## src/rtl/rf_bypass_sb_if.sv

```systemverilog
// Issue/write-back bus for rf_bypass_sb: read selects, write port, reserve port
// and the combinational read results plus the sticky error flag.
interface rf_bypass_sb_if #(
  parameter int WIDTH = 16,
  parameter int SELW  = 3
);
  logic [SELW-1:0]  read1regsel;
  logic [SELW-1:0]  read2regsel;
  logic [SELW-1:0]  writeregsel;
  logic [WIDTH-1:0] writedata;
  logic             write;
  logic             reserve;
  logic [SELW-1:0]  reservesel;
  logic [WIDTH-1:0] read1data;
  logic [WIDTH-1:0] read2data;
  logic             read1busy;
  logic             read2busy;
  logic             err;

  modport master (
    output read1regsel, read2regsel, writeregsel, writedata, write, reserve, reservesel,
    input  read1data, read2data, read1busy, read2busy, err
  );

  modport slave (
    input  read1regsel, read2regsel, writeregsel, writedata, write, reserve, reservesel,
    output read1data, read2data, read1busy, read2busy, err
  );
endinterface

```

## src/rtl/rf_bypass_sb.sv

```systemverilog
// Register file with write-through bypass and a per-register busy scoreboard;
// err is a sticky flag raised when an already-busy register is reserved again.
module rf_bypass_sb #(
  parameter int WIDTH   = 16,
  parameter int SELW    = 3,
  parameter bit ZERO_R0 = 1'b0
) (
  input logic           clk,
  input logic           rst,
  rf_bypass_sb_if.slave bus
);
  localparam int NREGS = 2 ** SELW;

  logic [WIDTH-1:0] regs_r [NREGS];
  logic [NREGS-1:0] busy_r;
  logic             err_r;

  logic             wr_en_s;
  logic             rsv_en_s;
  logic             err_set_s;
  logic [WIDTH-1:0] rd1_data_s;
  logic [WIDTH-1:0] rd2_data_s;
  logic             rd1_busy_s;
  logic             rd2_busy_s;

  // With ZERO_R0, r0 is never written or reserved, so its storage stays zero and
  // disabling the write enable alone also suppresses the bypass for select 0.
  always_comb begin
    wr_en_s   = bus.write   && !(ZERO_R0 && (bus.writeregsel == {SELW{1'b0}}));
    rsv_en_s  = bus.reserve && !(ZERO_R0 && (bus.reservesel  == {SELW{1'b0}}));
    err_set_s = rsv_en_s && busy_r[bus.reservesel]
                && !(wr_en_s && (bus.writeregsel == bus.reservesel));
  end

  // Read port 1: bypass only while out of reset
  always_comb begin
    rd1_data_s = regs_r[bus.read1regsel];
    rd1_busy_s = busy_r[bus.read1regsel];
    if (rst && wr_en_s && (bus.writeregsel == bus.read1regsel)) begin
      rd1_data_s = bus.writedata;
      rd1_busy_s = 1'b0;
    end else begin
      rd1_data_s = regs_r[bus.read1regsel];
      rd1_busy_s = busy_r[bus.read1regsel];
    end
  end

  // Read port 2: same rule as port 1
  always_comb begin
    rd2_data_s = regs_r[bus.read2regsel];
    rd2_busy_s = busy_r[bus.read2regsel];
    if (rst && wr_en_s && (bus.writeregsel == bus.read2regsel)) begin
      rd2_data_s = bus.writedata;
      rd2_busy_s = 1'b0;
    end else begin
      rd2_data_s = regs_r[bus.read2regsel];
      rd2_busy_s = busy_r[bus.read2regsel];
    end
  end

  // Storage, scoreboard and sticky error; reserve after write so reserve wins
  always_ff @(posedge clk) begin
    if (!rst) begin
      for (int i = 0; i < NREGS; i++) begin
        regs_r[i] <= {WIDTH{1'b0}};
      end
      busy_r <= {NREGS{1'b0}};
      err_r  <= 1'b0;
    end else begin
      if (wr_en_s) begin
        regs_r[bus.writeregsel] <= bus.writedata;
        busy_r[bus.writeregsel] <= 1'b0;
      end
      if (rsv_en_s) begin
        busy_r[bus.reservesel] <= 1'b1;
      end
      if (err_set_s) begin
        err_r <= 1'b1;
      end
    end
  end

  assign bus.read1data = rd1_data_s;
  assign bus.read2data = rd2_data_s;
  assign bus.read1busy = rd1_busy_s;
  assign bus.read2busy = rd2_busy_s;
  assign bus.err       = err_r;
endmodule
```

## src/flat_wrapper.sv

```systemverilog
// flat-port wrapper written by rule: the top's interface ports become plain ports
module rf_bypass_sb_flat 
#(
  parameter int WIDTH   = 16,
  parameter int SELW    = 3,
  parameter bit ZERO_R0 = 1'b0
)
  (clk, rst, bus_read1regsel, bus_read2regsel, bus_writeregsel, bus_writedata, bus_write, bus_reserve, bus_reservesel, bus_read1data, bus_read2data, bus_read1busy, bus_read2busy, bus_err);
  rf_bypass_sb_if #(.WIDTH(WIDTH), .SELW(SELW)) bus_i ();
  input logic clk;
  input logic rst;
  input wire logic [$bits(bus_i.read1regsel)-1:0] bus_read1regsel;
  input wire logic [$bits(bus_i.read2regsel)-1:0] bus_read2regsel;
  input wire logic [$bits(bus_i.writeregsel)-1:0] bus_writeregsel;
  input wire logic [$bits(bus_i.writedata)-1:0] bus_writedata;
  input wire logic [$bits(bus_i.write)-1:0] bus_write;
  input wire logic [$bits(bus_i.reserve)-1:0] bus_reserve;
  input wire logic [$bits(bus_i.reservesel)-1:0] bus_reservesel;
  output wire logic [$bits(bus_i.read1data)-1:0] bus_read1data;
  output wire logic [$bits(bus_i.read2data)-1:0] bus_read2data;
  output wire logic [$bits(bus_i.read1busy)-1:0] bus_read1busy;
  output wire logic [$bits(bus_i.read2busy)-1:0] bus_read2busy;
  output wire logic [$bits(bus_i.err)-1:0] bus_err;
  assign bus_i.read1regsel = bus_read1regsel;
  assign bus_i.read2regsel = bus_read2regsel;
  assign bus_i.writeregsel = bus_writeregsel;
  assign bus_i.writedata = bus_writedata;
  assign bus_i.write = bus_write;
  assign bus_i.reserve = bus_reserve;
  assign bus_i.reservesel = bus_reservesel;
  assign bus_read1data = bus_i.read1data;
  assign bus_read2data = bus_i.read2data;
  assign bus_read1busy = bus_i.read1busy;
  assign bus_read2busy = bus_i.read2busy;
  assign bus_err = bus_i.err;
  rf_bypass_sb #(.WIDTH(WIDTH), .SELW(SELW), .ZERO_R0(ZERO_R0)) u_core (.clk(clk), .rst(rst), .bus(bus_i));
endmodule
```

## config.mk

```make
export PLATFORM = asap7
export DESIGN_NAME = rf_bypass_sb_flat
export DESIGN_NICKNAME = d
export VERILOG_FILES = /design/src/rtl/rf_bypass_sb_if.sv /design/src/rtl/rf_bypass_sb.sv /design/src/flat_wrapper.sv
export SDC_FILE = /design/constraint.sdc
export NUM_CORES = 1
export LEC_CHECK = 0
export BUFFER_PORTS_ARGS = -buffer_cell BUFx2_ASAP7_75t_R
export CAP_MARGIN = 25
export CORE_UTILIZATION = 40
export CORNER = TC
export CTS_BUF_LIST = BUFx4_ASAP7_75t_R BUFx8_ASAP7_75t_R
export DETAILED_ROUTE_END_ITERATION = 8
export PLACE_DENSITY = 0.7
export SLEW_MARGIN = 20
export SYNTH_ARGS = -nofsm -noshare
export SYNTH_HDL_FRONTEND = slang
export SYNTH_SLANG_ARGS = --single-unit
```

## constraint.sdc

```tcl
# times in ps, capacitances in fF
create_clock -name clk -period 350 [get_ports clk]
set_input_delay 52.5 -clock clk [delete_from_list [all_inputs] [get_ports clk]]
set_output_delay 52.5 -clock clk [all_outputs]
set_load 2 [all_outputs]
```

==> flow_summary.json <==
{
  "status": "finished, final reports clean",
  "drt_wl_total_mm": 3.03,
  "tns_ps": 0,
  "start_util_pct": 40.8,
  "post-place-cells": 1107,
  "vias": 9192,
  "slew_headroom_pct": 55.7,
  "path_max_fanout": 75,
  "root_buffer": "BUFx4",
  "syn_nets": 1008,
  "leakagePower_uw": 0.110,
  "drtIter0Drc": 336,
  "reg2reg_slack_ps": 166,
  "synth_area_um2": 120,
  "gp_congestion": 0.556,
  "htree_levels": 4,
  "io_pins": 67,
  "design_area_um2": 129,
  "layout.cells.non_filler": 1138,
  "route.detailed.drc": 0,
  "layout_commonest_cell": "INVx1",
  "die_h_um": 19.3,
  "yosysTopAreaCellShare_pct": 33.3,
  "start_kind": "input port",
  "dp_hpwl_mm": 1.97,
  "hold_path.class": "in2reg",
  "maxCapViolations": 0,
  "holdPathStages": 2,
  "hold_path_startpoint": "bus_writedata[0]",
  "clkLatencyLatePin_ps": 81,
  "tritoncts": "built",
  "synth.area.top_cells": "DFFHQNx1 33%, NAND2x1 11%, AO22x1 11%, OA211x2 7.4%, OA31x2 5.8%",
  "grt_pass1_vias": 8024,
  "cts_hold_buf": 0,
  "grt_pass1_wl_mm": 4.48,
  "avgSynthCellArea_um2": 0.123,
  "layout-drive-gt1-share_pct": 34.7,
  "cts-root-to-sink-buffers": 2,
  "cp.required_ps": 298,
  "worst_setup_path_end_kind": "primary output",
  "rsz0062_at_grt": "no",
  "portBuffers": 66,
  "path_clk_slew_ps": 18,
  "postCtsSetupRepairBufs": 0,
  "power-per-cell-area_nw_per_um2": 8250,
  "ant_nets": 0,
  "worstMarginPinSlew_ps": 142,
  "synthCells": 976,
  "p_total_uw": 1060,
  "die_x_um": 19.3,
  "clock.fmax_mhz": 2980,
  "dpl_cell_area_um2": 125,
  "hold_viol_final": 0,
  "reg2reg_depth": 4,
  "core_area_um2": 294,
  "synth_seq_area_share_pct": 33.3,
  "ys_types": 27,
  "numCtsBuffers": 17,
  "min_period_ps": 336,
  "timing.rr.end": "u_core.bus.err",
  "final_cell_mix": "149 x INVx1, 145 x NAND2x1, 137 x DFFHQNx1",
  "ys_seq_elements": 137,
  "holdWs_ps": 3.31,
  "fin_skew_ps": 3.64,
  "ir_drop_v": 0.00323,
  "diodes": 0,
  "route.detailed.wl_per_inst_um": 2.66,
  "dieArea_um2": 373,
  "rows": 63,
  "finalMaxSlewViolations": 0,
  "synth.largest_area_cell": "DFFHQNx1",
  "ys.warnings.count": 1,
  "vias_per_cell": 8.08,
  "cts.sinks": 137,
  "crit_type": "in2out",
  "firstDrtPassIters": 5,
  "r2r_start": "u_core.busy_r[5]",
  "grt_max_degree": 76,
  "nNetsFinal": 1032,
  "globalRoute.totalOverflow": 0,
  "postCtsResizedCells": 0,
  "period_share_pct": 95.9,
  "hold_end": "u_core.regs_r[1][0]",
  "fillers": 1438,
  "cp.arrival_ps": 283,
  "finalSetupViolCount": 0,
  "grt_usage_pct": 9.90,
  "syn_to_final_growth_pct": 7.37
}
critical path: stages:
cell     delay, ps
BUFx4           27
BUFx24          32
OA211x2         60
AO21x1          26
OA31x2          24
BUFx2           22
report_power, final:
group          internal, µW  switching [µW]  leakage (µW)
registers               479            7.32        0.0301
clock network           187             189       0.00532
logic                  91.4             107        0.0750
flip-flops by register name, summed over array words and instances (netlist names):
name and flops:
u_core.regs_r 128, u_core.busy_r 8, u_core.bus.err 1
per-layer routing:
metal  track usage (%)  part of all wire [%]  vias up  routed length, µm
M1                   -                     -     3453                  -
M2                24.7                    39     5042               1170
M3                18.6                    46      655               1380
M4                3.27                    14       42                433
M5                1.79                   1.5        0                 46
M6                   0                     0        0                  0
M7                   0                     0        -                  0
cells in the mapped netlist, drive strengths merged:
cell / count
DFFHQN: 137
XOR2: 9
AO21: 64
INV: 149
AND4: 4
AND3: 9
OA21: 68
NAND2: 145
OA31: 32
NOR2: 5
NOR3: 2
OR4: 3
AND5: 1
AND2: 5
AO22: 96
OR2: 34
AOI21: 2
OA211: 76
OR3: 8
AO32: 39
BUF: 86
AO33: 2
logic make-up (layout without fill, tap and decap cells):
family | Yosys count | after routing | share of synthesized area (%)
buf+inv | 235 | 271 | 10.9
simple gates | 216 | 216 | 16.1
compound gates | 379 | 379 | 38.4
xor+xnor | 9 | 9 | 1.20
flops | 137 | 137 | 33.3
metrics by stage:
step           utilization [%]  setup slack [ps]
6_report                  43.8              14.3
5_1_grt                   43.8              10.8
4_1_cts                   43.8              19.3
3_5_place_dp              42.4              19.5
3_3_place_gp              42.4              19.9
2_1_floorplan                -              61.4
worst max path at each step:
stage | from | to | slack, ps | cells past startpoint
final | bus_read1regsel[1] | bus_read1data[6] | 14 | 6
after global routing | bus_read2regsel[1] | bus_read2data[10] | 11 | 6
after CTS | bus_read2regsel[1] | bus_read2data[1] | 19 | 6
after detailed placement | bus_read2regsel[1] | bus_read2data[10] | 19 | 6
after global placement | bus_read1regsel[1] | bus_read1data[1] | 20 | 6
after floorplan | bus_read2regsel[1] | bus_read2data[10] | 61 | 6
layout make-up:
class | instances | area [µm²] | share of cell area (%)
multi-input cells | 604 | 66.8 | 51.9
flip-flops and latches | 137 | 39.9 | 31.0
repair buffers | 91 | 7.64 | 5.93
inverters | 149 | 6.52 | 5.06
well taps | 126 | 3.67 | 2.85
clock buffers | 19 | 3.18 | 2.47
clock inverters | 12 | 0.933 | 0.725
Power figures use the tool's default switching activity.
